This design was run with modified .lib files in place of the original ASAP7 PDK's. Gate delays, capacitances and power were changed (see the excerpt below), so these are not the results of the original ASAP7. The PDK's .lef, .gds and wire RC files are unchanged.

File: src/rtl/stats_pkg.sv
// rtl/stats_pkg.sv - shared selector type, default widths and popcount for switch statistics
package stats_pkg;

  typedef enum logic [1:0] {
    SEL_ACC    = 2'd0,
    SEL_DROP   = 2'd1,
    SEL_DLV    = 2'd2,
    SEL_FLIGHT = 2'd3
  } stat_sel_e;

  localparam int DEF_CNT_WIDTH    = 16;
  localparam int DEF_FLIGHT_WIDTH = 20;

  // Callers zero-extend their mask to 32 bits before calling.
  function automatic int popcount(input logic [31:0] v);
    int n;
    n = 0;
    for (int i = 0; i < 32; i++) n = n + (v[i] ? 1 : 0);
    return n;
  endfunction

endpackage

File: src/rtl/sat_counter.sv
// rtl/sat_counter.sv - saturating up-counter whose clear loads the current increment
module sat_counter #(
  parameter int WIDTH     = 16,
  parameter int INC_WIDTH = 3
) (
  input  logic                 clk,
  input  logic                 rst_n,
  input  logic [INC_WIDTH-1:0] inc,
  input  logic                 clr,
  output logic [WIDTH-1:0]     count,
  output logic                 sat_pulse
);

  logic [WIDTH-1:0] base;
  logic [WIDTH:0]   sum;

  // Clearing restarts from this cycle's increment so no event is lost.
  always_comb begin
    base      = clr ? '0 : count;
    sum       = {1'b0, base} + {{(WIDTH + 1 - INC_WIDTH){1'b0}}, inc};
    sat_pulse = sum[WIDTH];
  end

  always_ff @(posedge clk) begin
    if (!rst_n) count <= '0;
    else        count <= sum[WIDTH] ? '1 : sum[WIDTH-1:0];
  end

endmodule

File: src/rtl/switch_stats_unit.sv
// rtl/switch_stats_unit.sv - per-port accept/drop/deliver counters, in-flight balance, snapshot read port
module switch_stats_unit import stats_pkg::*; #(
  parameter int NUM_PORTS    = 4,
  parameter int CNT_WIDTH    = DEF_CNT_WIDTH,
  parameter int FLIGHT_WIDTH = DEF_FLIGHT_WIDTH,
  parameter int CLR_ON_SNAP  = 0,
  localparam int PW = (NUM_PORTS > 1) ? $clog2(NUM_PORTS) : 1
) (
  input  logic                           clk,
  input  logic                           rst_n,
  input  logic [NUM_PORTS-1:0]           valid_in,
  input  logic [NUM_PORTS*NUM_PORTS-1:0] target_in,
  input  logic [NUM_PORTS-1:0]           fifo_full,
  input  logic [NUM_PORTS-1:0]           valid_out,
  input  logic                           snap_req,
  input  logic                           clr_req,
  input  logic                           rd_en,
  input  logic [PW-1:0]                  rd_port,
  input  logic [1:0]                     rd_sel,
  output logic                           rd_valid,
  output logic [FLIGHT_WIDTH-1:0]        rd_data,
  output logic [NUM_PORTS-1:0]           sat_flag,
  output logic                           underflow_err
);

  localparam int WW = $clog2(NUM_PORTS + 1);
  localparam int SW = $clog2(NUM_PORTS * NUM_PORTS + 1);

  logic                    clr_eff;
  logic [WW-1:0]           weight   [NUM_PORTS];
  logic [WW-1:0]           acc_inc  [NUM_PORTS];
  logic [WW-1:0]           drop_inc [NUM_PORTS];
  logic [SW-1:0]           acc_sum;
  logic [CNT_WIDTH-1:0]    live_acc [NUM_PORTS];
  logic [CNT_WIDTH-1:0]    live_drop[NUM_PORTS];
  logic [CNT_WIDTH-1:0]    live_dlv [NUM_PORTS];
  logic [CNT_WIDTH-1:0]    sh_acc   [NUM_PORTS];
  logic [CNT_WIDTH-1:0]    sh_drop  [NUM_PORTS];
  logic [CNT_WIDTH-1:0]    sh_dlv   [NUM_PORTS];
  logic [NUM_PORTS-1:0]    sat_acc, sat_drop, sat_dlv;
  logic [FLIGHT_WIDTH-1:0] flight, sh_flight, fl_next, rd_value;
  logic [FLIGHT_WIDTH:0]   fl_up, fl_diff, fl_dec;
  logic                    fl_under;
  stat_sel_e               sel;

  assign clr_eff = clr_req | ((CLR_ON_SNAP != 0) & snap_req);

  always_comb begin
    acc_sum = '0;
    for (int p = 0; p < NUM_PORTS; p++) begin
      weight[p]   = WW'(popcount(32'(target_in[p*NUM_PORTS +: NUM_PORTS])));
      acc_inc[p]  = (valid_in[p] && !fifo_full[p]) ? weight[p] : '0;
      drop_inc[p] = (valid_in[p] &&  fifo_full[p]) ? weight[p] : '0;
      acc_sum     = acc_sum + SW'(acc_inc[p]);
    end
  end

  for (genvar p = 0; p < NUM_PORTS; p++) begin : g_port
    sat_counter #(.WIDTH(CNT_WIDTH), .INC_WIDTH(WW)) u_acc (
      .clk, .rst_n, .inc(acc_inc[p]), .clr(clr_eff), .count(live_acc[p]), .sat_pulse(sat_acc[p]));
    sat_counter #(.WIDTH(CNT_WIDTH), .INC_WIDTH(WW)) u_drop (
      .clk, .rst_n, .inc(drop_inc[p]), .clr(clr_eff), .count(live_drop[p]), .sat_pulse(sat_drop[p]));
    sat_counter #(.WIDTH(CNT_WIDTH), .INC_WIDTH(1)) u_dlv (
      .clk, .rst_n, .inc(valid_out[p]), .clr(clr_eff), .count(live_dlv[p]), .sat_pulse(sat_dlv[p]));
  end

  // Add first in a widened domain, then subtract; a borrow means the balance went negative.
  always_comb begin
    fl_up    = {1'b0, flight} + (FLIGHT_WIDTH + 1)'(acc_sum);
    fl_dec   = (FLIGHT_WIDTH + 1)'(popcount(32'(valid_out)));
    fl_under = fl_up < fl_dec;
    fl_diff  = fl_up - fl_dec;
    if (fl_under)                  fl_next = '0;
    else if (fl_diff[FLIGHT_WIDTH]) fl_next = '1;
    else                           fl_next = fl_diff[FLIGHT_WIDTH-1:0];
  end

  // A read in a snapshot cycle sees the freshly captured values.
  always_comb begin
    sel      = stat_sel_e'(rd_sel);
    rd_value = '0;
    if (sel == SEL_FLIGHT) begin
      rd_value = snap_req ? flight : sh_flight;
    end else begin
      for (int i = 0; i < NUM_PORTS; i++) begin
        if (rd_port == PW'(i)) begin
          case (sel)
            SEL_ACC:  rd_value = FLIGHT_WIDTH'(snap_req ? live_acc[i]  : sh_acc[i]);
            SEL_DROP: rd_value = FLIGHT_WIDTH'(snap_req ? live_drop[i] : sh_drop[i]);
            default:  rd_value = FLIGHT_WIDTH'(snap_req ? live_dlv[i]  : sh_dlv[i]);
          endcase
        end
      end
    end
  end

  always_ff @(posedge clk) begin
    if (!rst_n) begin
      flight        <= '0;
      sh_flight     <= '0;
      underflow_err <= 1'b0;
      sat_flag      <= '0;
      rd_valid      <= 1'b0;
      rd_data       <= '0;
      for (int p = 0; p < NUM_PORTS; p++) begin
        sh_acc[p]  <= '0;
        sh_drop[p] <= '0;
        sh_dlv[p]  <= '0;
      end
    end else begin
      flight <= fl_next;
      if (fl_under) underflow_err <= 1'b1;
      sat_flag <= (clr_eff ? '0 : sat_flag) | sat_acc | sat_drop | sat_dlv;
      if (snap_req) begin
        sh_flight <= flight;
        for (int p = 0; p < NUM_PORTS; p++) begin
          sh_acc[p]  <= live_acc[p];
          sh_drop[p] <= live_drop[p];
          sh_dlv[p]  <= live_dlv[p];
        end
      end
      rd_valid <= rd_en;
      if (rd_en) rd_data <= rd_value;
    end
  end

endmodule
File: config.mk
export PLATFORM = asap7
export DESIGN_NAME = switch_stats_unit
export DESIGN_NICKNAME = d
export VERILOG_FILES = /design/src/rtl/stats_pkg.sv /design/src/rtl/sat_counter.sv /design/src/rtl/switch_stats_unit.sv
export SDC_FILE = /design/constraint.sdc
export NUM_CORES = 1
export LEC_CHECK = 0
export BUFFER_PORTS_ARGS = -buffer_cell BUFx3_ASAP7_75t_R
export CELL_PAD_IN_SITES_DETAIL_PLACEMENT = 1
export CELL_PAD_IN_SITES_GLOBAL_PLACEMENT = 1
export CORE_MARGIN = 1
export CORE_UTILIZATION = 49
export CORNER = TC
export DETAILED_ROUTE_END_ITERATION = 10
export GPL_TIMING_DRIVEN = 0
export PLACE_DENSITY = 0.76
export REMOVE_ABC_BUFFERS = 1
export SLEW_MARGIN = 15
export SYNTH_ARGS = -nofsm -noshare
export SYNTH_HDL_FRONTEND = slang
export SYNTH_SLANG_ARGS = --single-unit
export TC_NLDM_LIB_FILES = /design/modified/asap7sc7p5t_AO_RVT_TT_nldm_211120.lib /design/modified/asap7sc7p5t_INVBUF_RVT_TT_nldm_220122.lib /design/modified/asap7sc7p5t_OA_RVT_TT_nldm_211120.lib /design/modified/asap7sc7p5t_SIMPLE_RVT_TT_nldm_211120.lib /design/modified/asap7sc7p5t_SEQ_RVT_TT_nldm_220123.lib
File: constraint.sdc
# times in ps, capacitances in fF
create_clock -name clk -period 1100 [get_ports clk]
set_input_delay 55 -clock clk [delete_from_list [all_inputs] [get_ports clk]]
set_output_delay 55 -clock clk [all_outputs]
set_load 10 [all_outputs]
File: asap7_excerpts/config.mk
# Some lines of asap7/config.mk
# The design's config.mk overrides what is set with ?=.
export DONT_USE_CELLS          = *x1p*_ASAP7* *xp*_ASAP7*
export DONT_USE_CELLS          += SDF* ICG*
export IO_PLACER_H             ?= M4
export IO_PLACER_V             ?= M5
export PLACE_DENSITY ?= 0.60
export MIN_ROUTING_LAYER       ?= M2
export MIN_CLK_ROUTING_LAYER   ?= M4
export MAX_ROUTING_LAYER       ?= M7
File: asap7_excerpts/tech.lef
# Some lines of asap7/lef/asap7_tech_1x_201209.lef
LAYER M2
  TYPE ROUTING ;
  DIRECTION HORIZONTAL ;
  WIDTH 0.018 ;
  PITCH 0.045 0.036 ;
END M2
LAYER M3
  TYPE ROUTING ;
  DIRECTION VERTICAL ;
  PITCH 0.036 ;
  WIDTH 0.018 ;
END M3
LAYER M4
  TYPE ROUTING ;
  DIRECTION HORIZONTAL ;
  PITCH 0.048 ;
  WIDTH 0.024 ;
END M4
LAYER M5
  TYPE ROUTING ;
  DIRECTION VERTICAL ;
  PITCH 0.048 ;
  WIDTH 0.024 ;
END M5
LAYER M6
  TYPE ROUTING ;
  DIRECTION HORIZONTAL ;
  PITCH 0.064 ;
  WIDTH 0.032 ;
END M6
LAYER M7
  TYPE ROUTING ;
  DIRECTION VERTICAL ;
  PITCH 0.064 ;
  WIDTH 0.032 ;
  TYPE ROUTING ;
  DIRECTION VERTICAL ;
END M7
# Some lines of asap7/lef/asap7sc7p5t_28_R_1x_220121a.lef
SITE asap7sc7p5t
  CLASS CORE ;
  SIZE 0.054 BY 0.270 ;
END asap7sc7p5t
File: asap7_excerpts/setRC.tcl
# Some lines of asap7/setRC.tcl
# kohm/um and fF/um, for estimates until the routed wires are extracted.
set_layer_rc -layer M2 -resistance 4.62311E-02 -capacitance 1.84542E-01
set_layer_rc -layer M3 -resistance 3.63251E-02 -capacitance 1.53955E-01
set_layer_rc -layer M4 -resistance 2.03083E-02 -capacitance 1.89434E-01
set_layer_rc -layer M5 -resistance 1.93005E-02 -capacitance 1.71593E-01
set_layer_rc -layer M6 -resistance 1.18619E-02 -capacitance 1.76146E-01
set_layer_rc -layer M7 -resistance 1.25311E-02 -capacitance 1.47030E-01
set_wire_rc -signal -resistance 3.23151E-02 -capacitance 1.73323E-01
set_wire_rc -clock -resistance 5.13971E-02 -capacitance 1.44549E-01
File: asap7_excerpts/modified/cells.lib
/* Modified .lib (not the original ASAP7 values) */
/* An excerpt, not the whole library; the values are the modified ones that the flow read. Cells:
   for some kinds of gate, the type with the most instances after synthesis of the first run. Some
   cells of the worst setup path after layout of the first run are included. Delay tables are given
   for some arcs of that path, cut to the rows and columns near its slews and loads. Of an arc's
   conditions, only those that set its delay on the path are kept. Further tables are examples, with
   their first few index points only. Units and nominal conditions, the same in each file, are given
   once. Everything else is left out. */
/* /design/modified/asap7sc7p5t_AO_RVT_TT_nldm_211120.lib (modified) */
library (asap7sc7p5t_AO_RVT_TT_nldm_211120) {
  delay_model : table_lookup;
  capacitive_load_unit (1,ff);
  leakage_power_unit : "1pW";
  time_unit : "1ps";
  voltage_unit : "1V";
  nom_voltage : 0.7;
  lu_table_template (delay_template_7x7_x1) {
    variable_1 : input_net_transition;
    variable_2 : total_output_net_capacitance;
  }
  cell (AO21x1_ASAP7_75t_R) {
    area : 0.08748;
    leakage_power () {
      value : 137.106;
    }
    pin (Y) {
      direction : output;
      function : "(A1 * A2) + (B)";
    }
    pin (A1) {
      direction : input;
      capacitance : 0.472621;
      rise_capacitance : 0.472621;
      fall_capacitance : 0.465357;
    }
    pin (A2) {
      direction : input;
      capacitance : 0.484517;
      rise_capacitance : 0.484517;
      fall_capacitance : 0.484168;
    }
    pin (B) {
      direction : input;
      capacitance : 0.485126;
      rise_capacitance : 0.479833;
      fall_capacitance : 0.485126;
    }
  }
  cell (AOI221x1_ASAP7_75t_R) {
    area : 0.20412;
    pin (Y) {
      direction : output;
      function : "(!A1 * !B1 * !C) + (!A1 * !B2 * !C) + (!A2 * !B1 * !C) + (!A2 * !B2 * !C)";
      timing () {
        related_pin : "C";
        timing_sense : negative_unate;
        timing_type : combinational;
        when : "(A1 * !A2 * B1 * !B2)";
        cell_fall (delay_template_7x7_x1) {
          index_1 ("5, 10");
          index_2 ("5.76, 11.52");
          values ( \
            "29.0887, 52.0927", \
            "30.5233, 53.4745" \
          );
        }
      }
    }
    pin (A1) {
      direction : input;
      capacitance : 0.749935;
      rise_capacitance : 0.735734;
      fall_capacitance : 0.749935;
    }
    pin (A2) {
      direction : input;
      capacitance : 0.710143;
      rise_capacitance : 0.702769;
      fall_capacitance : 0.710143;
    }
    pin (B1) {
      direction : input;
      capacitance : 0.749666;
      rise_capacitance : 0.73909;
      fall_capacitance : 0.749666;
    }
    pin (B2) {
      direction : input;
      capacitance : 0.714939;
      rise_capacitance : 0.709665;
      fall_capacitance : 0.714939;
    }
    pin (C) {
      direction : input;
      capacitance : 0.738866;
      rise_capacitance : 0.738866;
      fall_capacitance : 0.73824;
    }
  }
}
/* /design/modified/asap7sc7p5t_INVBUF_RVT_TT_nldm_220122.lib (modified) */
library (asap7sc7p5t_INVBUF_RVT_TT_nldm_211120) {
  lu_table_template (delay_template_7x7_x1) {
    variable_1 : input_net_transition;
    variable_2 : total_output_net_capacitance;
  }
  cell (BUFx2_ASAP7_75t_R) {
    area : 0.0729;
    leakage_power () {
      value : 150.069;
    }
    pin (Y) {
      direction : output;
      function : "A";
    }
    pin (A) {
      direction : input;
      capacitance : 0.641135;
      rise_capacitance : 0.641135;
      fall_capacitance : 0.641076;
    }
  }
  cell (BUFx3_ASAP7_75t_R) {
    area : 0.08748;
    pin (Y) {
      direction : output;
      function : "A";
      timing () {
        related_pin : "A";
        timing_sense : positive_unate;
        timing_type : combinational;
        cell_fall (delay_template_7x7_x1) {
          index_1 ("5, 10");
          index_2 ("1.44, 2.88");
          values ( \
            "15.1419, 17.1687", \
            "16.6829, 18.7154" \
          );
        }
      }
    }
    pin (A) {
      direction : input;
      capacitance : 0.755508;
      rise_capacitance : 0.755508;
      fall_capacitance : 0.755479;
    }
  }
  cell (INVx1_ASAP7_75t_R) {
    area : 0.04374;
    leakage_power () {
      value : 78.7846;
    }
    pin (Y) {
      direction : output;
      function : "!A";
      timing () {
        related_pin : "A";
        timing_sense : negative_unate;
        timing_type : combinational;
        cell_rise (delay_template_7x7_x1) {
          index_1 ("5, 10, 20, 40, 80");
          index_2 ("1.44, 2.88, 5.76");
          values ( \
            "9.05395, 14.3295, 24.8176", \
            "10.6866, 15.9279, 26.439", \
            "14.0471, 19.4714, 29.8609", \
            "19.0427, 25.9772, 36.7649", \
            "25.8734, 35.6414, 49.974" \
          );
        }
      }
    }
    pin (A) {
      direction : input;
      capacitance : 0.557935;
      rise_capacitance : 0.557935;
      fall_capacitance : 0.557682;
    }
  }
}
/* /design/modified/asap7sc7p5t_OA_RVT_TT_nldm_211120.lib (modified) */
library (asap7sc7p5t_OA_RVT_TT_nldm_211120) {
  lu_table_template (delay_template_7x7_x1) {
    variable_1 : input_net_transition;
    variable_2 : total_output_net_capacitance;
  }
  power_lut_template (power_template_7x7_x1) {
    variable_1 : input_transition_time;
    variable_2 : total_output_net_capacitance;
  }
  cell (OA21x2_ASAP7_75t_R) {
    area : 0.10206;
    leakage_power () {
      value : 163.596;
    }
    pin (Y) {
      direction : output;
      function : "(A1 * B) + (A2 * B)";
      timing () {
        related_pin : "B";
        timing_sense : positive_unate;
        timing_type : combinational;
        when : "(A1 * !A2)";
        cell_rise (delay_template_7x7_x1) {
          index_1 ("10, 20, 40, 80");
          index_2 ("1.44, 2.88");
          values ( \
            "17.2077, 19.9647", \
            "18.9243, 21.6769", \
            "21.9714, 24.7574", \
            "26.5445, 29.4064" \
          );
        }
      }
      internal_power () {
        related_pin : "B";
        when : "(!A1 * A2)";
        rise_power (power_template_7x7_x1) {
          index_1 ("5, 10");
          index_2 ("1.44, 2.88");
          values ( \
            "0.120142, 0.125948", \
            "0.117581, 0.123212" \
          );
        }
      }
    }
    pin (A1) {
      direction : input;
      capacitance : 0.4382;
      rise_capacitance : 0.432245;
      fall_capacitance : 0.4382;
    }
    pin (A2) {
      direction : input;
      capacitance : 0.462064;
      rise_capacitance : 0.4613;
      fall_capacitance : 0.462064;
    }
    pin (B) {
      direction : input;
      capacitance : 0.452397;
      rise_capacitance : 0.452397;
      fall_capacitance : 0.446438;
    }
  }
}
/* /design/modified/asap7sc7p5t_SIMPLE_RVT_TT_nldm_211120.lib (modified) */
library (asap7sc7p5t_SIMPLE_RVT_TT_nldm_211120) {
  lu_table_template (delay_template_7x7_x1) {
    variable_1 : input_net_transition;
    variable_2 : total_output_net_capacitance;
  }
  power_lut_template (power_template_7x7_x1) {
    variable_1 : input_transition_time;
    variable_2 : total_output_net_capacitance;
  }
  cell (AND2x2_ASAP7_75t_R) {
    area : 0.08748;
    leakage_power () {
      value : 196.22;
    }
    pin (Y) {
      direction : output;
      function : "(A * B)";
      internal_power () {
        related_pin : "B";
        rise_power (power_template_7x7_x1) {
          index_1 ("5, 10");
          index_2 ("1.44, 2.88");
          values ( \
            "0.159338, 0.166552", \
            "0.156261, 0.163395" \
          );
        }
      }
    }
    pin (A) {
      direction : input;
      capacitance : 0.43016;
      rise_capacitance : 0.43016;
      fall_capacitance : 0.418392;
    }
    pin (B) {
      direction : input;
      capacitance : 0.468427;
      rise_capacitance : 0.468162;
      fall_capacitance : 0.468427;
    }
  }
  cell (AND4x1_ASAP7_75t_R) {
    area : 0.10206;
    pin (Y) {
      direction : output;
      function : "(A * B * C * D)";
      timing () {
        related_pin : "D";
        timing_sense : positive_unate;
        timing_type : combinational;
        cell_rise (delay_template_7x7_x1) {
          index_1 ("5, 10, 20, 40, 80, 160");
          index_2 ("0.72, 1.44");
          values ( \
            "40.2405, 45.8986", \
            "41.4758, 47.1334", \
            "43.5953, 49.2437", \
            "47.1324, 52.8554", \
            "52.4491, 58.2813", \
            "60.2762, 66.3583" \
          );
        }
      }
    }
    pin (A) {
      direction : input;
      capacitance : 0.529212;
      rise_capacitance : 0.528182;
      fall_capacitance : 0.529212;
    }
    pin (B) {
      direction : input;
      capacitance : 0.491744;
      rise_capacitance : 0.491744;
      fall_capacitance : 0.48164;
    }
    pin (C) {
      direction : input;
      capacitance : 0.488881;
      rise_capacitance : 0.488881;
      fall_capacitance : 0.47712;
    }
    pin (D) {
      direction : input;
      capacitance : 0.505323;
      rise_capacitance : 0.505323;
      fall_capacitance : 0.493774;
    }
  }
  cell (FAx1_ASAP7_75t_R) {
    area : 0.20412;
    leakage_power () {
      value : 254.627;
    }
    pin (CON) {
      direction : output;
      function : "(!A * !B) + (!A * !CI) + (!B * !CI)";
      timing () {
        related_pin : "B";
        timing_sense : negative_unate;
        timing_type : combinational;
        when : "(A * !CI)";
        cell_fall (delay_template_7x7_x1) {
          index_1 ("20, 40");
          index_2 ("0.72, 1.44");
          values ( \
            "16.1727, 19.5736", \
            "20.6527, 24.5309" \
          );
        }
      }
    }
    pin (SN) {
      direction : output;
      function : "(A * B * !CI) + (A * !B * CI) + (!A * B * CI) + (!A * !B * !CI)";
    }
    pin (A) {
      direction : input;
      capacitance : 1.88177;
      rise_capacitance : 1.87799;
      fall_capacitance : 1.88177;
    }
    pin (B) {
      direction : input;
      capacitance : 2.05661;
      rise_capacitance : 2.05574;
      fall_capacitance : 2.05661;
    }
    pin (CI) {
      direction : input;
      capacitance : 1.53929;
      rise_capacitance : 1.53707;
      fall_capacitance : 1.53929;
    }
  }
  cell (NAND2x1_ASAP7_75t_R) {
    area : 0.08748;
    leakage_power () {
      value : 168.786;
    }
    pin (Y) {
      direction : output;
      function : "(!A) + (!B)";
      timing () {
        related_pin : "A";
        timing_sense : negative_unate;
        timing_type : combinational;
        cell_rise (delay_template_7x7_x1) {
          index_1 ("5, 10, 20");
          index_2 ("0.72, 1.44");
          values ( \
            "8.82053, 11.3401", \
            "10.2786, 12.8809", \
            "13.3881, 15.9413" \
          );
        }
      }
    }
    pin (A) {
      direction : input;
      capacitance : 0.792146;
      rise_capacitance : 0.792146;
      fall_capacitance : 0.763177;
    }
    pin (B) {
      direction : input;
      capacitance : 0.792265;
      rise_capacitance : 0.791074;
      fall_capacitance : 0.792265;
    }
  }
  cell (NOR2x1_ASAP7_75t_R) {
    area : 0.08748;
    leakage_power () {
      value : 139.507;
    }
    pin (Y) {
      direction : output;
      function : "(!A * !B)";
      timing () {
        related_pin : "A";
        timing_sense : negative_unate;
        timing_type : combinational;
        cell_rise (delay_template_7x7_x1) {
          index_1 ("5, 10, 20");
          index_2 ("0.72, 1.44");
          values ( \
            "12.3449, 16.0767", \
            "14.3448, 18.1061", \
            "17.5202, 21.7056" \
          );
        }
      }
    }
    pin (A) {
      direction : input;
      capacitance : 0.931265;
      rise_capacitance : 0.896281;
      fall_capacitance : 0.931265;
    }
    pin (B) {
      direction : input;
      capacitance : 0.945977;
      rise_capacitance : 0.945977;
      fall_capacitance : 0.94368;
    }
  }
  cell (OR2x2_ASAP7_75t_R) {
    area : 0.08748;
    pin (Y) {
      direction : output;
      function : "(A) + (B)";
      timing () {
        related_pin : "B";
        timing_sense : positive_unate;
        timing_type : combinational;
        cell_fall (delay_template_7x7_x1) {
          index_1 ("80, 160, 320");
          index_2 ("1.44, 2.88");
          values ( \
            "52.4853, 57.0604", \
            "66.9102, 71.8674", \
            "85.731, 91.3283" \
          );
        }
      }
    }
    pin (A) {
      direction : input;
      capacitance : 0.410441;
      rise_capacitance : 0.401321;
      fall_capacitance : 0.410441;
    }
    pin (B) {
      direction : input;
      capacitance : 0.421819;
      rise_capacitance : 0.421819;
      fall_capacitance : 0.420843;
    }
  }
  cell (OR3x1_ASAP7_75t_R) {
    area : 0.08748;
    leakage_power () {
      value : 105.702;
    }
    pin (Y) {
      direction : output;
      function : "(A) + (B) + (C)";
    }
    pin (A) {
      direction : input;
      capacitance : 0.479122;
      rise_capacitance : 0.479122;
      fall_capacitance : 0.477424;
    }
    pin (B) {
      direction : input;
      capacitance : 0.44798;
      rise_capacitance : 0.438812;
      fall_capacitance : 0.44798;
    }
    pin (C) {
      direction : input;
      capacitance : 0.448212;
      rise_capacitance : 0.438188;
      fall_capacitance : 0.448212;
    }
  }
  cell (XNOR2x2_ASAP7_75t_R) {
    area : 0.16038;
    leakage_power () {
      value : 238.902;
    }
    pin (Y) {
      direction : output;
      function : "(A * B) + (!A * !B)";
    }
    pin (A) {
      direction : input;
      capacitance : 0.933749;
      rise_capacitance : 0.929657;
      fall_capacitance : 0.933749;
    }
    pin (B) {
      direction : input;
      capacitance : 0.902734;
      rise_capacitance : 0.902734;
      fall_capacitance : 0.802339;
    }
  }
  cell (XOR2x2_ASAP7_75t_R) {
    area : 0.16038;
    pin (Y) {
      direction : output;
      function : "(A * !B) + (!A * B)";
      timing () {
        related_pin : "B";
        timing_sense : negative_unate;
        timing_type : combinational;
        when : "A";
        cell_fall (delay_template_7x7_x1) {
          index_1 ("20, 40");
          index_2 ("2.88, 5.76, 11.52");
          values ( \
            "34.8688, 40.3552, 50.5384", \
            "38.3973, 43.8807, 54.0599" \
          );
        }
      }
    }
    pin (A) {
      direction : input;
      capacitance : 0.884004;
      rise_capacitance : 0.805581;
      fall_capacitance : 0.884004;
    }
    pin (B) {
      direction : input;
      capacitance : 0.93315;
      rise_capacitance : 0.93315;
      fall_capacitance : 0.925764;
    }
  }
}
/* /design/modified/asap7sc7p5t_SEQ_RVT_TT_nldm_220123.lib (modified) */
library (asap7sc7p5t_SEQ_RVT_TT_nldm_220123) {
  lu_table_template (delay_template_7x7) {
    variable_1 : input_net_transition;
    variable_2 : total_output_net_capacitance;
  }
  power_lut_template (passive_power_template_7x1) {
    variable_1 : input_transition_time;
  }
  cell (DFFHQNx1_ASAP7_75t_R) {
    area : 0.2916;
    leakage_power () {
      value : 296.361;
    }
    pin (QN) {
      direction : output;
      function : "IQN";
      timing () {
        related_pin : "CLK";
        timing_sense : non_unate;
        timing_type : rising_edge;
        cell_rise (delay_template_7x7) {
          index_1 ("5, 10");
          index_2 ("0.72, 1.44, 2.88");
          values ( \
            "54.8562, 60.5574, 69.843", \
            "56.8752, 62.5829, 71.8705" \
          );
        }
      }
    }
    pin (CLK) {
      direction : input;
      capacitance : 0.379789;
      rise_capacitance : 0.379574;
      fall_capacitance : 0.379789;
      internal_power () {
        when : "(!D * !QN)";
        fall_power (passive_power_template_7x1) {
          index_1 ("5, 10");
          values ( \
            "0.74025, 0.735822" \
          );
        }
      }
    }
    pin (D) {
      direction : input;
      capacitance : 0.447058;
      rise_capacitance : 0.447058;
      fall_capacitance : 0.444565;
    }
    ff (IQN,IQNN) {
      clocked_on : "CLK";
      next_state : "!D";
    }
  }
}
(results with the modified .lib)
Yosys cells after proc, flatten, opt, wreduce, memory -nomap -nowiden
Memory sizes are Yosys's and may differ from the RTL's.
Index checks and enable logic that the tools add are counted.
Operators by class
  add/sub/neg operators: 32
  magnitude comparators: 1
  equal/unequal tests: 5
  multiplexer cells: 92
  bitwise logic cells: 16
  reductions and logical operators: 15
Operator list (number)
  16-bit 2-to-1 mux: 49
  16-bit by 3-bit adder with 17-bit output: 8
  16-bit case mux with 2 select lines: 4
  20-bit 2-to-1 mux: 6
  16-bit by 1-bit adder with 17-bit output: 4
  1-bit 2-to-1 mux: 24
  3-bit 2-to-1 mux: 8
  20-bit by 5-bit adder with 21-bit output: 1
  21-bit by 4-bit less-than comparator with 1-bit output: 1
  21-bit by 4-bit subtractor with 21-bit output: 1
  2-bit by 1-bit adder with 3-bit output: 5
  3-bit by 1-bit adder with 3-bit output: 4
  1-bit OR: 12
  4-bit OR: 3
  1-bit by 1-bit adder with 2-bit output: 5
  1-bit logical AND: 8
  2-bit equality test, second input constant: 3
  4-bit by 3-bit adder with 5-bit output: 1
  5-bit by 3-bit adder with 5-bit output: 1
  3-bit by 1-bit adder with 4-bit output: 1
  3-bit by 3-bit adder with 4-bit output: 1
  2-bit by 1-bit equality test with 1-bit output, second input constant: 2
  1-bit logical NOT: 4
  2-bit logical NOT: 2
  3 further kinds: 3
Word-level totals
  register bits after elaboration: 258
  RAM bits: 192
  input port bits: 37
  output and inout port bits: 26
  logic and storage cells: 182
  memories: 3
Memory list
  sh_acc: words 4, width 16, read ports 4, clocked after memory_dff 0, wr ports 4, RTL line switch_stats_unit.sv:37  | logic [CNT_WIDTH-1:0] sh_acc [NUM_PORTS];
  sh_dlv: words 4, width 16, read ports 4, clocked after memory_dff 0, wr ports 4, RTL line switch_stats_unit.sv:39  | logic [CNT_WIDTH-1:0] sh_dlv [NUM_PORTS];
  sh_drop: words 4, width 16, read ports 4, clocked after memory_dff 0, wr ports 4, RTL line switch_stats_unit.sv:38  | logic [CNT_WIDTH-1:0] sh_drop [NUM_PORTS];

Longest topological paths before layout
Gate-level depths: netlist of the first run.
  depth after elaboration: 11
  depth in mapped cells: 25
  depth with buffers taken out: 22

Cells and area by module
A second synthesis of the first run with hierarchy kept.
Unflattened totals
  cells, all modules: 3219
  area, all modules: 396.984 um^2
By module, submodules not included
  switch_stats_unit: instances 1, cells an instance 1627, area each 204.528 um^2, seq. area each 75.233 um^2
  sat_counter at g_port[0].u_acc ...: instances 8, cells an instance 132, area each 15.951 um^2, seq. area each 4.666 um^2
  sat_counter at g_port[0].u_dlv ...: instances 4, cells an instance 134, area each 16.213 um^2, seq. area each 4.666 um^2

Worst setup path before layout of the first run
Ideal clock, no wire load.
  path kind: input -> register
  start: in target_in[5]
  end: reg flight[10]
  library setup time: 5.9 ps
  arrival: 871.7 ps
  data required time: 1094.1 ps
  path slack: 222.4 ps
  cell stages on the path: 23
  path buffers: 2
  path through: INVx1 > FAx1 > AND3x1 > AND4x1 > OR3x1 > AND3x1 > OR4x1 > AND4x1 > XOR2x2 > INVx1 > FAx1 > INVx1 > AND3x1 > AOI211x1 > OR3x1 > OR4x1 > AO211x2 > OR4x1 > BUFx3 > OR5x1 > AND2x4 > BUFx6f > OA21x2
On the way
  longest elaborated chain between the ends: 11
  elaborated cells on any way between the ends: 13
  those cells by class: add/sub (8); order compare (1); mux (3); reduce/logical (1)
Ends and longest elaborated chain
  start: declaration: RTL line switch_stats_unit.sv:12  | input logic [NUM_PORTS*NUM_PORTS-1:0] target_in,
  1-bit 2-to-1 mux *: RTL line stats_pkg.sv:18  | for (int i = 0; i < 32; i++) n = n + (v[i] ? 1 : 0);
  1-bit by 1-bit adder with 2-bit output *: RTL line stats_pkg.sv:18
  2-bit by 1-bit adder with 3-bit output *: RTL line stats_pkg.sv:18
  3-bit by 1-bit adder with 3-bit output *: RTL line stats_pkg.sv:18
  3-bit 2-to-1 mux *: RTL line switch_stats_unit.sv:52  | acc_inc[p] = (valid_in[p] && !fifo_full[p]) ? weight[p] : '0;
  3-bit by 3-bit adder with 4-bit output *: RTL line switch_stats_unit.sv:54  | acc_sum = acc_sum + SW'(acc_inc[p]);
  4-bit by 3-bit adder with 5-bit output *: RTL line switch_stats_unit.sv:54
  5-bit by 3-bit adder with 5-bit output *: RTL line switch_stats_unit.sv:54
  20-bit by 5-bit adder with 21-bit output *: RTL line switch_stats_unit.sv:69  | fl_up = {1'b0, flight} + (FLIGHT_WIDTH + 1)'(acc_sum);
  21-bit by 4-bit subtractor with 21-bit output / 21-bit by 4-bit less-than comparator with 1-bit output (equally long branches): RTL line switch_stats_unit.sv:72, switch_stats_unit.sv:71
  20-bit 2-to-1 mux / 2-bit OR reduction (equally long branches)
  end signal: assignment: RTL line switch_stats_unit.sv:111  | flight <= fl_next;
  end: declaration: RTL line switch_stats_unit.sv:41  | logic [FLIGHT_WIDTH-1:0] flight, sh_flight, fl_next, rd_value;
Every way passes the cells marked *; elsewhere a longest branch is shown, timed or not.
A chain may end at the register's enable or synchronous reset.

Final worst setup path of the first run
  start: in target_in[4]
  end: reg flight[5]
The elaborated chain is that of the path after synthesis.

Cells and area after synthesis of the first run, for the excerpt's cell types
Cells by type
  DFFHQNx1: number 450, total area 131.220 um^2
  AND2x2: number 293, total area 25.632 um^2
  BUFx2: number 287, total area 20.922 um^2
  OA21x2: number 209, total area 21.331 um^2
  INVx1: number 203, total area 8.879 um^2
  NAND2x1: number 141, total area 12.335 um^2
  AO21x1: number 129, total area 11.285 um^2
  OR3x1: number 116, total area 10.148 um^2
  NOR2x1: number 109, total area 9.535 um^2
  XNOR2x2: number 85, total area 13.632 um^2
  OR2x2: number 54, total area 4.724 um^2
  XOR2x2: number 32, total area 5.132 um^2
  FAx1: number 19, total area 3.878 um^2
  AND4x1: number 5, total area 0.510 um^2
  AOI221x1: number 1, total area 0.204 um^2
  BUFx3: number 1, total area 0.087 um^2
  other types (26): number 676, total area 79.884 um^2
  all cells: number 2810, total area 359.339 um^2

Slew, load and delay along the final worst setup path of the first run
With extracted wires. A load is pins plus wire; the timer also models wire resistance, so a delay can differ from the table's value at that load.
Launch
  path kind: input -> register
  arrival at the input port: 55.0 ps
Arc by arc
  BUFx3: pins A->Y, transitions fall->fall, input wire delay 0.1 ps, input slew 0.4 ps, fanout 1, load capacitance 0.91 fF, arc delay 13.0 ps, arrival at the output 68.1 ps
  INVx1: pins A->Y, transitions fall->rise, input wire delay 0.1 ps, input slew 6.2 ps, fanout 1, load capacitance 2.00 fF, arc delay 11.5 ps, arrival at the output 79.7 ps
  FAx1: pins A->SN, transitions rise->rise, input wire delay 0.1 ps, input slew 18.8 ps, fanout 4, load capacitance 3.61 fF, arc delay 70.7 ps, arrival at the output 150.4 ps
  AND3x1: pins C->Y, transitions rise->rise, input wire delay 0.3 ps, input slew 88.5 ps, fanout 4, load capacitance 3.28 fF, arc delay 62.8 ps, arrival at the output 213.5 ps
  AND4x1: pins D->Y, transitions rise->rise, input wire delay 0.4 ps, input slew 49.3 ps, fanout 2, load capacitance 1.17 fF, arc delay 51.9 ps, arrival at the output 265.8 ps
  OR3x1: pins B->Y, transitions rise->rise, input wire delay 0.1 ps, input slew 25.7 ps, fanout 2, load capacitance 1.74 fF, arc delay 30.2 ps, arrival at the output 296.1 ps
  AND3x1: pins C->Y, transitions rise->rise, input wire delay 0.3 ps, input slew 24.3 ps, fanout 5, load capacitance 3.62 fF, arc delay 54.0 ps, arrival at the output 350.5 ps
  OR4x1: pins C->Y, transitions rise->rise, input wire delay 0.5 ps, input slew 52.2 ps, fanout 1, load capacitance 0.81 fF, arc delay 33.0 ps, arrival at the output 383.9 ps
  AND4x1: pins D->Y, transitions rise->rise, input wire delay 0.1 ps, input slew 14.5 ps, fanout 1, load capacitance 1.02 fF, arc delay 44.8 ps, arrival at the output 428.8 ps
  XOR2x2: pins B->Y, transitions rise->fall, input wire delay 0.0 ps, input slew 23.2 ps, fanout 5, load capacitance 3.69 fF, arc delay 36.5 ps, arrival at the output 465.4 ps
  INVx1: pins A->Y, transitions fall->rise, input wire delay 0.6 ps, input slew 21.7 ps, fanout 2, load capacitance 2.68 fF, arc delay 19.2 ps, arrival at the output 485.1 ps
  FAx1: pins B->CON, transitions rise->fall, input wire delay 0.2 ps, input slew 26.3 ps, fanout 1, load capacitance 0.66 fF, arc delay 17.3 ps, arrival at the output 502.6 ps
  INVx1: pins A->Y, transitions fall->rise, input wire delay 0.0 ps, input slew 19.6 ps, fanout 5, load capacitance 3.64 fF, arc delay 21.9 ps, arrival at the output 524.5 ps
  AND5x1: pins A->Y, transitions rise->rise, input wire delay 0.4 ps, input slew 33.7 ps, fanout 1, load capacitance 0.67 fF, arc delay 56.2 ps, arrival at the output 581.1 ps
  OA21x2: pins B->Y, transitions rise->rise, input wire delay 0.1 ps, input slew 22.0 ps, fanout 1, load capacitance 0.81 fF, arc delay 18.0 ps, arrival at the output 599.2 ps
  AOI221x1: pins C->Y, transitions rise->fall, input wire delay 0.1 ps, input slew 8.4 ps, fanout 12, load capacitance 10.35 fF, arc delay 46.2 ps, arrival at the output 645.4 ps
  OR2x2: pins B->Y, transitions fall->fall, input wire delay 3.7 ps, input slew 121.3 ps, fanout 2, load capacitance 1.81 fF, arc delay 61.1 ps, arrival at the output 710.2 ps
  AO31x2: pins A1->Y, transitions fall->fall, input wire delay 0.2 ps, input slew 20.2 ps, fanout 1, load capacitance 0.66 fF, arc delay 16.7 ps, arrival at the output 727.1 ps
  OR4x1: pins D->Y, transitions fall->fall, input wire delay 0.1 ps, input slew 5.5 ps, fanout 9, load capacitance 7.53 fF, arc delay 80.5 ps, arrival at the output 807.7 ps
  OR5x1: pins E->Y, transitions fall->fall, input wire delay 1.0 ps, input slew 78.5 ps, fanout 4, load capacitance 3.48 fF, arc delay 89.0 ps, arrival at the output 897.7 ps
  AND2x4: pins B->Y, transitions fall->fall, input wire delay 0.3 ps, input slew 46.8 ps, fanout 16, load capacitance 10.75 fF, arc delay 52.6 ps, arrival at the output 950.5 ps
  OA31x2: pins B1->Y, transitions fall->fall, input wire delay 2.0 ps, input slew 40.0 ps, fanout 1, load capacitance 0.51 fF, arc delay 27.5 ps, arrival at the output 980.0 ps
End of the path
  arrival: 980.0 ps
  data required time: 1179.4 ps
  path slack: 199.3 ps

(results with the modified .lib)
==> results of run 1 <==
[worst max-delay path, cell delays in order]
cell      delay (ps)
BUFx3             13
INVx1             11
FAx1              71
AND3x1            63
AND4x1            52
OR3x1             30
AND3x1            54
OR4x1             33
AND4x1            45
XOR2x2            37
INVx1             19
FAx1              17
INVx1             22
AND5x1            56
OA21x2            18
AOI221x1          46
OR2x2             61
AO31x2            17
OR4x1             81
OR5x1             89
AND2x4            53
OA31x2            27
[layer usage]
layer  share of wire  vias up  global-route usage
M7                 0        -                   0
M6                 0        0                   0
M5             0.013        0             0.01028
M4             0.060       91             0.01298
M3              0.51      877              0.2271
M2              0.42    13530              0.2553
M1                 -     9120                   -
[final timing paths]
path                            cells after the start                                    to  slack [ps]                            startpoint
worst max-delay path                               22                  flight[5]$_SDFF_PP0_         199                          target_in[4]
worst min-delay path                                3   g_port[1].u_acc.count[2]$_SDFF_PN0_           6                                 rst_n
worst max register to register                     19                  flight[5]$_SDFF_PP0_         231                  flight[2]$_SDFF_PP0_
worst min register to register                      1  g_port[1].u_acc.count[15]$_SDFF_PN0_          63  g_port[1].u_acc.count[15]$_SDFF_PN0_
[stage by stage]
step | cell area (um^2) | power [W] | hold WS [ps] | setup TNS, ps
final | 366.6 | 0.001213 | 6.422 | 0
after global routing | 366.6 | 0.001240 | 3.357 | 0
after CTS | 366.6 | 0.001216 | 1.648 | 0
after detailed placement | 357.5 | 0.0009497 | 62.51 | 0
after global placement | 350.9 | 0.0009496 | 62.95 | -39514
after floorplan | 338.2 | 0.0008939 | 52.81 | 0
[final cells by class]
| class | count | area, um^2 | share of cell area |
|---|---|---|---|
| clock buffers | 31 | 8.136 | 0.02219 |
| inverters | 204 | 9.054 | 0.02470 |
| repair buffers | 81 | 12.04 | 0.03285 |
| well taps | 251 | 7.319 | 0.01996 |
| flip-flops and latches | 450 | 131.2 | 0.3579 |
| multi-input cells | 1867 | 198.0 | 0.5401 |
| clock inverters | 8 | 0.8311 | 0.002267 |
[power groups by stage]
stage,logic [W],clock network (W),registers [W]
6_report,0.000245,0.000282,0.000685
2_1_floorplan,0.000191,0,0.000703
5_1_grt,0.000257,0.000297,0.000686
3_5_place_dp,0.000244,0,0.000706
3_3_place_gp,0.000244,0,0.000706
4_1_cts,0.000245,0.000284,0.000687
[registers in the layout (all words and copies together), names as in the netlist, 4 cells and up]
| register | flops |
|---|---|
| g_port.u_drop.count | 64 |
| flight | 20 |
| rd_data | 20 |
| sh_dlv | 64 |
| g_port.u_acc.count | 64 |
| sh_drop | 64 |
| sh_acc | 64 |
| sat_flag | 4 |
| sh_flight | 20 |
| g_port.u_dlv.count | 64 |
[logic make-up after synthesis]
kind of cell             synth area share
AND/OR/NAND/NOR                    0.2251
AO/OA/AOI/OAI                      0.2592
buffers and inverters             0.08383
flip-flops                         0.3652
XOR/XNOR                          0.05222
adder cells (fa/ha/maj)           0.01444
[repair_timing]
action | in CTS | in global routing
endpoints found under the setup margin | 0 | 0
hold buffers | 2 | 0
hold endpoints to repair | 25 | 0
[layout by cell type (no fill, tap or decap), drive strengths merged, types with 5 or more instances in the layout]
master,synthesis,final
OR3,117,117
NAND3,7,7
DFFHQN,450,450
MAJ,10,10
NAND2,141,141
AO22,18,18
AO32,23,23
OAI21,89,89
NOR2,109,109
OA211,183,183
AND3,95,95
OR5,13,13
OA21,209,209
AND2,295,295
NOR3,8,8
AOI211,5,5
OR2,54,54
XNOR2,85,85
AND4,7,7
BUF,289,112
OAI22,7,7
FA,19,19
OR4,47,47
AO211,9,9
AO21,129,129
INV,204,211
AO221,35,35
AOI21,107,107
XOR2,32,32
==> reports/qor.yml, run 1 <==
sta:
  fin_ws_ps: 199.4
  timing.final.crit_share: 0.8188
  slew_headroom: 0.03730
  setup_violations: 0
  fmax_mhz: 1110
  hold_violations: 0
  worstMarginPinSlew_ps: 308.1
  fin_crit_ps: 900.7
  skew_ps: 11.43
  rsz0062_at_grt: "no"
  maxSlewViolCount: 0
finish:
  fin_cells: 2892
  fill_cells: 4682
  area_growth_pct: 2.021
  antenna_cells: 0
  nets: 2682
  drive_gt1_frac: 0.3832
  fin_util: 0.5019
synth:
  synth.distinct_cells: 42
  synthTopCellsByArea: "DFFHQNx1, AND2x2, OA211x2, OA21x2, BUFx2"
  synth_top_cell_by_area: "DFFHQNx1"
  seq_area_frac_synth: 0.3652
  synth_flop_cell: "DFFHQNx1"
  async_flop_share: 0
  yosys_warnings: 1
  yosys.cell_count.top_type: "DFFHQNx1"
  synth_seq_cells: 450
  synth_area_um2: 359.3
  synthCells: 2810
  syn_area_per_cell_um2: 0.1279
  synth_top_area_share: 0.3652
  synthTopCellsByCount: "DFFHQNx1, AND2x2, BUFx2, OA21x2, INVx1"
placed_design:
  hpwl_um: 5147
  dp_worst_setup_slack_ps: 120.6
  post-place-cells: 2851
  gp_congestion: 0.5648
  io_buffers: 62
floorplanning:
  io_pins: 63
  initial_core_util: 0.4919
  die_x_um: 29.08
  die_y_um: 29.08
  dieArea_um2: 845.6
  num_rows: 100
  core-area_um2: 730.5
clock_network:
  cts_tree: "done"
  cts_inserted_buffers: 22
  htree_levels: 1
  cts.sinks: 450
  ctsLongestPathBuffers: 3
  clk_pin_slew_worst_paths_ps: 17
  cts_resized: 0
  clk_latency_ps: 92
  cts-root-buf: "BUFx8"
  cts_setup_buffers: 0
routing:
  vias_per_cell: 8.165
  m4_length_um: 461
  route.m3.wl_um: 3886
  drc_errors: 0
  via_count: 23610
  wl_per_cell_um: 2.636
  m2_length_um: 3175
  firstDrtPassIters: 4
  first_iter_violations: 553
  postRouteWirelength_um: 7623
  antenna_left: 0
pwr:
  comb_power_share: 0.202
  clockPowerShare: 0.233
  p_leak_nw: 401.4
  p_seq_frac: 0.565
  ir_drop_mv: 1.770
  power.density_nw_per_um2: 3309
  switchingPower_w: 0.0002966
  p_int_w: 0.0009160
  netSwitchingFraction: 0.2445
critical_path:
  path_class: "input pin to register"
  end_kind: "register"
  crit_required_ps: 1179
  crit_fanout: 16
  critPathLaunchType: "input pin"
  cp_data_arrival_time_ps: 980
global_routing:
  grt_use_total: 0.1049
  grt_pass1_vias: 22450
  grt_max_degree: 130
  grt-ovfl-total: 0
  grt_pass1_wl_um: 11790
worst_hold_path:
  worstHoldPathType: "input pin to register"
run:
  maxCapViolations: 0
status:
  outcome: "complete, no violations"
Note: power is estimated with default switching activity, not from simulation.
==> inputs of run 2 (changes only) <==
CORE_UTILIZATION = 46   (was 49)
PLACE_DENSITY = 0.75   (was 0.76)
clock period = 805 ps   (was 1100 ps; I/O delays follow)
(results with the modified .lib)
==> run 2 against run 1 <==
Net effect:
- total power grew 34%
- routed wire length barely moved
- utilization decreased by 3.0 points
- critical path depth decreased by 2
- largest power group unchanged
==> reports/qor.yml, run 2 (synthesized netlist as in run 1, its figures left out) <==
status:
  outcome: "complete, no violations"  # unchanged
placed_design:
  gp_congestion: 0.5523  # was 0.5648
  io_buffers: 62  # unchanged
  post-place-cells: 2859  # was 2,851
  dp_worst_setup_slack_ps: -154.4  # was 120.6 ps
  hpwl_um: 5170  # was 5147 um
finish:
  multiInputGateArea_um2: 198.2  # was 198.0 um^2
  fin_cells: 2906  # was 2,892
  antenna_cells: 0  # unchanged
  area_growth_pct: 1.903  # was 2.021%
  final-seq-area_um2: 131.2  # unchanged
  layout_common_cells: "DFFHQNx1, AND2x2, OA21x2, INVx1, OA211x2"  # unchanged
  drive_gt1_frac: 0.3856  # was 0.3832
  layout_commonest_cell: "DFFHQNx1"  # unchanged
  nets: 2692  # was 2,682
  fill_cells: 4785  # was 4,682
clock_network:
  cts_inserted_buffers: 21  # was 22
  clk_pin_slew_worst_paths_ps: 17  # about the same
  clk_latency_ps: 90  # was 92 ps
  cts_tree: "done"  # unchanged
  ctsLongestPathBuffers: 3  # unchanged
  htree_levels: 1  # unchanged
  cts.sinks: 450  # unchanged
  cts-root-buf: "BUFx8"  # unchanged
routing:
  m4_length_um: 456  # was 461 um
  wl_per_cell_um: 2.626  # was 2.636 um
  vias_per_cell: 8.121  # was 8.165
  first_iter_violations: 563  # was 553
  m2_length_um: 3220  # was 3175 um
  via_count: 23600  # was 23,610
  firstDrtPassIters: 4  # unchanged
  route.m3.wl_um: 3844  # was 3886 um
  postRouteWirelength_um: 7630  # was 7623 um
  drc_errors: 0  # unchanged
  antenna_left: 0  # unchanged
sta:
  timing.setup.tns_ps: 0  # unchanged
  skew_ps: 13.12  # was 11.43 ps
  fin_crit_ps: 790.9
  fmax_mhz: 1264
  timing.final.crit_share: 0.9825
  rsz0062_at_grt: "yes"  # was no
  maxSlewViolCount: 0  # unchanged
  hold_violations: 0  # unchanged
  fin_ws_ps: 14.11  # was 199.4 ps
  worstMarginPinSlew_ps: 247.3  # was 308.1 ps
  slew_headroom: 0.2273  # was 0.03730
  setup_violations: 0  # unchanged
pwr:
  ir_drop_mv: 2.420  # was 1.770 mV
  p_leak_nw: 400.8  # was 401.4 nW
  power.density_nw_per_um2: 4447  # was 3309 nW/um^2
critical_path:
  crit_fanout: 58  # was 16
  crit_required_ps: 869  # was 1179 ps
  critPathLaunchType: "input pin"  # unchanged
  end_kind: "register"  # unchanged
  path_class: "input pin to register"  # unchanged
  cp_data_arrival_time_ps: 855  # was 980 ps
floorplanning:
  die_y_um: 29.95  # was 29.08 um
  die_x_um: 29.95  # was 29.08 um
  initial_core_util: 0.4628  # was 0.4919
  num_rows: 103  # was 100
  io_pins: 63  # unchanged
  dieArea_um2: 896.9  # was 845.6 um^2
  core-area_um2: 776.4  # was 730.5 um^2
global_routing:
  grt_pass1_vias: 22390  # was 22,450
  m3_usage: 0.2146  # was 0.2271
  grt_use_total: 0.1002  # was 0.1049
  globalRoutem2Util: 0.2471  # was 0.2553
  grt_pass1_wl_um: 11810  # was 11,790 um
  grt-ovfl-total: 0  # unchanged
  grt_max_degree: 143  # was 130
  m4_usage: 0.01179  # was 0.01298
  gr-max-usage-layer: "M2"  # unchanged
run:
  maxCapViolations: 0  # unchanged
worst_hold_path:
  worstHoldPathType: "input pin to register"  # unchanged
## run 2: cell count changes in the layout (fill, tap and decap cells not counted), moves of 2 or more
cell	delta
BUFx12f	+2
AND3x1	-2
AND3x2	+2
BUFx24	-2
BUFx10	-2
BUFx3	+9
BUFx16f	-2
## run 2: layout make-up
| class | count | area share |
|---|---|---|
| clock buffers | 27 | 0.01935 |
| clock inverters | 8 | 0.001513 |
| inverters | 204 | 0.02473 |
| multi-input cells | 1868 | 0.5412 |
| flip-flops and latches | 450 | 0.3584 |
| well taps | 258 | 0.02055 |
| repair buffers | 91 | 0.03428 |
## run 2: per-stage QoR
stage	util	hold slack [ps]	power [W]	instance area (um^2)
final	0.4716	5.271	0.001628	366.2
after global routing	0.4716	0.4944	0.001667	366.2
after global placement	0.4523	63.21	0.001297	351.1
after floorplan	-	38.06	0.001221	338.2
after CTS	0.4716	1.440	0.001635	366.1
after detailed placement	0.4604	63.11	0.001296	357.4
## run 2: worst paths after layout
| check | from | end | slack, ps | cells past startpoint |
|---|---|---|---|---|
| setup reg to reg | flight[2]$_SDFF_PP0_ | flight[19]$_SDFF_PP0_ | 17 | 20 |
| hold / removal | rst_n | g_port[2].u_acc.count[0]$_SDFF_PN0_ | 5 | 3 |
| setup / recovery | clr_req | g_port[3].u_drop.count[10]$_SDFF_PN0_ | 14 | 20 |
| hold reg to reg | g_port[1].u_acc.count[15]$_SDFF_PN0_ | g_port[1].u_acc.count[15]$_SDFF_PN0_ | 64 | 1 |
## run 2: layer usage
metal / part of all wire / vias up
M2: 0.42 / 13570
M7: 0 / -
M1: - / 9138
M6: 0 / 0
M5: 0.014 / 2
M3: 0.50 / 824
M4: 0.060 / 71
## run 2: worst max-delay path, stage by stage
cell	delay, ps
BUFx5	36
BUFx24	46
BUFx24	32
OR2x2	60
OR2x2	35
FAx1	17
INVx1	15
FAx1	17
INVx1	19
OR4x1	65
OR3x1	60
OR3x1	60
OR3x1	49
OR2x2	40
OR3x1	49
OR2x2	37
INVx1	11
AND3x2	65
AO21x1	22
AND2x2	25
## run 2: report_power, final
group | leakage, nW | internal [W] | switching (W)
clock network | 12.9 | 0.000154 | 0.000202
logic | 259 | 0.000163 | 0.000174
registers | 129 | 0.000914 | 0.0000213
total | 401 | 0.00123 | 0.000396
## run 2: repair_timing
action                                 CTS  global route
setup buffers                            8             0
hold buffers                             3             0
resized for setup                        2             2
pin swaps                                4             1
setup endpoints to repair               21            20
cloned                                   1             0
endpoints found under the hold margin   28             0
==> inputs of run 3 (changes only) <==
CORE_UTILIZATION = 45   (was 46)
PLACE_DENSITY = 0.73   (was 0.75)
REMOVE_ABC_BUFFERS = not set   (was 1)
(results with the modified .lib)
==> run 3 against run 2 <==
Net effect:
- fmax is 1.2% lower
- non-clock buffer count is 298 higher
- clock-buffer cell count is 6 higher
- sequential power hardly changed
- flip-flop and latch count stayed put
- setup slack worse by 9.8 ps
- die area is 2.1% higher
- combinational power is 15% higher
- global-route usage is 5.0 points higher
- clock skew is 3.0 ps lower
- routed wire length is 56% higher
==> reports/qor.yml, run 3 (synthesized netlist as in run 1, its figures left out) <==
pwr:
  power.density_nw_per_um2: 4477  # was 4447 nW/um^2
  p_leak_nw: 428.4  # was 400.8 nW
  ir_drop_mv: 1.890  # was 2.420 mV
critical_path:
  cp_data_arrival_time_ps: 874  # was 855 ps
  path_class: "input pin to register"  # unchanged
  critPathLaunchType: "input pin"  # unchanged
  crit_top_cell: "BUFx4f"
  crit_fanout: 12  # was 58
  crit_required_ps: 878  # was 869 ps
  end_kind: "register"  # unchanged
  r2r_setup_slack_ps: 13  # was 17 ps
  crit_family: "simple AND/OR/NAND/NOR gates"  # unchanged
  path_buf_inv: 13  # was 6
  critical-path-max-stage-delay_ps: 52  # was 65 ps
  slowest_stage: "OR4x1"  # was AND3x2
floorplanning:
  die_y_um: 30.26  # was 29.95 um
  io_pins: 63  # unchanged
  core-area_um2: 791.5  # was 776.4 um^2
  initial_core_util: 0.4540  # was 0.4628
  dieArea_um2: 915.5  # was 896.9 um^2
  num_rows: 104  # was 103
  die_x_um: 30.26  # was 29.95 um
status:
  outcome: "complete, no violations"  # unchanged
clock_network:
  clk_latency_ps: 94  # was 90 ps
  clk_pin_slew_worst_paths_ps: 15  # was 17 ps
  ctsLongestPathBuffers: 3  # unchanged
  cts_tree: "done"  # unchanged
  cts-root-buf: "BUFx8"  # unchanged
  htree_levels: 1  # unchanged
  cts.sinks: 450  # unchanged
  cts_inserted_buffers: 23  # was 21
sta:
  setup_violations: 0  # unchanged
  hold_violations: 0  # unchanged
  timing.setup.tns_ps: 0  # unchanged
  timing.final.crit_share: 0.9946  # was 0.9825
  maxSlewViolCount: 0  # unchanged
  skew_ps: 10.16  # was 13.12 ps
  hold_ws_ps: 6.201  # was 5.271 ps
  fin_crit_ps: 800.7  # was 790.9 ps
  fmax_mhz: 1249  # was 1264 MHz
  worstMarginPinSlew_ps: 144.2  # was 247.3 ps
  slew_headroom: 0.5492  # was 0.2273
finish:
  layout_commonest_cell: "DFFHQNx1"  # unchanged
  area_growth_pct: 7.539  # was 1.903%
  antenna_cells: 0  # unchanged
  drive_gt1_frac: 0.4522  # was 0.3856
  layout_common_cells: "DFFHQNx1, AND2x2, BUFx2, OA21x2, INVx1"  # was DFFHQNx1, AND2x2, OA21x2, INVx1, OA211x2
  nets: 2991  # was 2,692
  fill_cells: 5224  # was 4,785
global_routing:
  grt_pass1_wl_um: 16350  # was 11,810 um
  grt_use_total: 0.1500  # was 0.1002
  grt_pass1_vias: 24550  # was 22,390
  grt-ovfl-total: 0  # unchanged
  grt_max_degree: 29  # was 143
routing:
  vias_per_cell: 8.611  # was 8.121
  via_count: 27650  # was 23,600
  firstDrtPassIters: 4  # unchanged
  wl_per_cell_um: 3.708  # was 2.626 um
  first_iter_violations: 648  # was 563
  postRouteWirelength_um: 11910  # was 7630 um
  antenna_left: 0  # unchanged
  drc_errors: 0  # unchanged
placed_design:
  gp_congestion: 0.6715  # was 0.5523
  io_buffers: 62  # unchanged
  hpwl_um: 8864  # was 5170 um
run:
  maxCapViolations: 0  # unchanged
synth:
  syn-num-nets: 2866
worst_hold_path:
  worstHoldPathType: "input pin to register"  # unchanged
run 3: changes by cell type in the layout (fill, tap and decap cells not counted), moves of 3 or more:
cell	delta
BUFx4f	+5
BUFx2	+272
BUFx24	-10
INVx1	-8
BUFx10	+3
BUFx3	+39
run 3: power by group:
group	switching (W)	internal [W]	total, W
logic	0.000207	0.000179	0.000386
clock network	0.000224	0.000183	0.000407
registers	0.0000218	0.000915	0.000937
run 3: layout make-up:
class / count / area, um^2 / share of cell area
Clock inverter: 7 / 0.8748 / 0.002264
Inverter: 204 / 9.550 / 0.02471
Buffer: 288 / 21.48 / 0.05558
Timing Repair Buffer: 101 / 8.806 / 0.02279
Multi-Input combinational cell: 1867 / 198.4 / 0.5135
Clock buffer: 33 / 8.456 / 0.02188
Tap cell: 261 / 7.611 / 0.01970
Sequential cell: 450 / 131.2 / 0.3396
run 3: timing repair:
item / 4_1_cts / 5_1_grt
gates resized for setup: 14 / 4
gates cloned: 0 / 0
setup endpoints to repair: 88 / 72
endpoints found under the hold margin: 5 / 0
pin swaps: 19 / 18
hold buffers: 2 / 0
setup buffers: 21 / 16
run 3: layer usage:
layer | part of all wire | global-route usage | vias up | wire length, um
M7 | 0 | 0 | - | 0
M4 | 0.12 | 0.04239 | 183 | 1385
M2 | 0.37 | 0.3457 | 15880 | 4367
M5 | 0.030 | 0.02804 | 12 | 356
M3 | 0.49 | 0.3114 | 1839 | 5780
M6 | 0.0012 | 0.0008791 | 0 | 14
M1 | - | - | 9739 | -
run 3: tightest hold or removal path, delay by kind of cell:
| family | cells | cell delay [ps] |
|---|---|---|
| fa+ha+maj | 1 | 11 |
| simple gates | 1 | 20 |
| buf+inv | 2 | 25 |
| compound gates | 1 | 18 |
run 3: final timing paths:
kind,startpoint,end,cells past startpoint
setup / recovery,clr_req,g_port[3].u_drop.count[9]$_SDFF_PN0_,25
hold reg to reg,g_port[1].u_acc.count[15]$_SDFF_PN0_,g_port[1].u_acc.count[15]$_SDFF_PN0_,1
setup reg to reg,flight[1]$_SDFF_PP0_,flight[9]$_SDFF_PP0_,20
hold / removal,fifo_full[2],g_port[2].u_drop.count[1]$_SDFF_PN0_,5
run 3: per-stage QoR:
| stage | instance area (um^2) | setup WS (ps) | std cells | util | total power (W) |
|---|---|---|---|---|---|
| 2_1_floorplan | 360.2 | -21.74 | 2810 | - | 0.001254 |
| 3_3_place_gp | 373.2 | -198.6 | 3133 | 0.4715 | 0.001323 |
| 3_5_place_dp | 373.2 | -214.5 | 3133 | 0.4715 | 0.001329 |
| 4_1_cts | 384.9 | 1.423 | 3196 | 0.4863 | 0.001713 |
| 5_1_grt | 386.4 | -2.459 | 3211 | 0.4882 | 0.001757 |
| 6_report | 386.4 | 4.334 | 3211 | 0.4882 | 0.001730 |
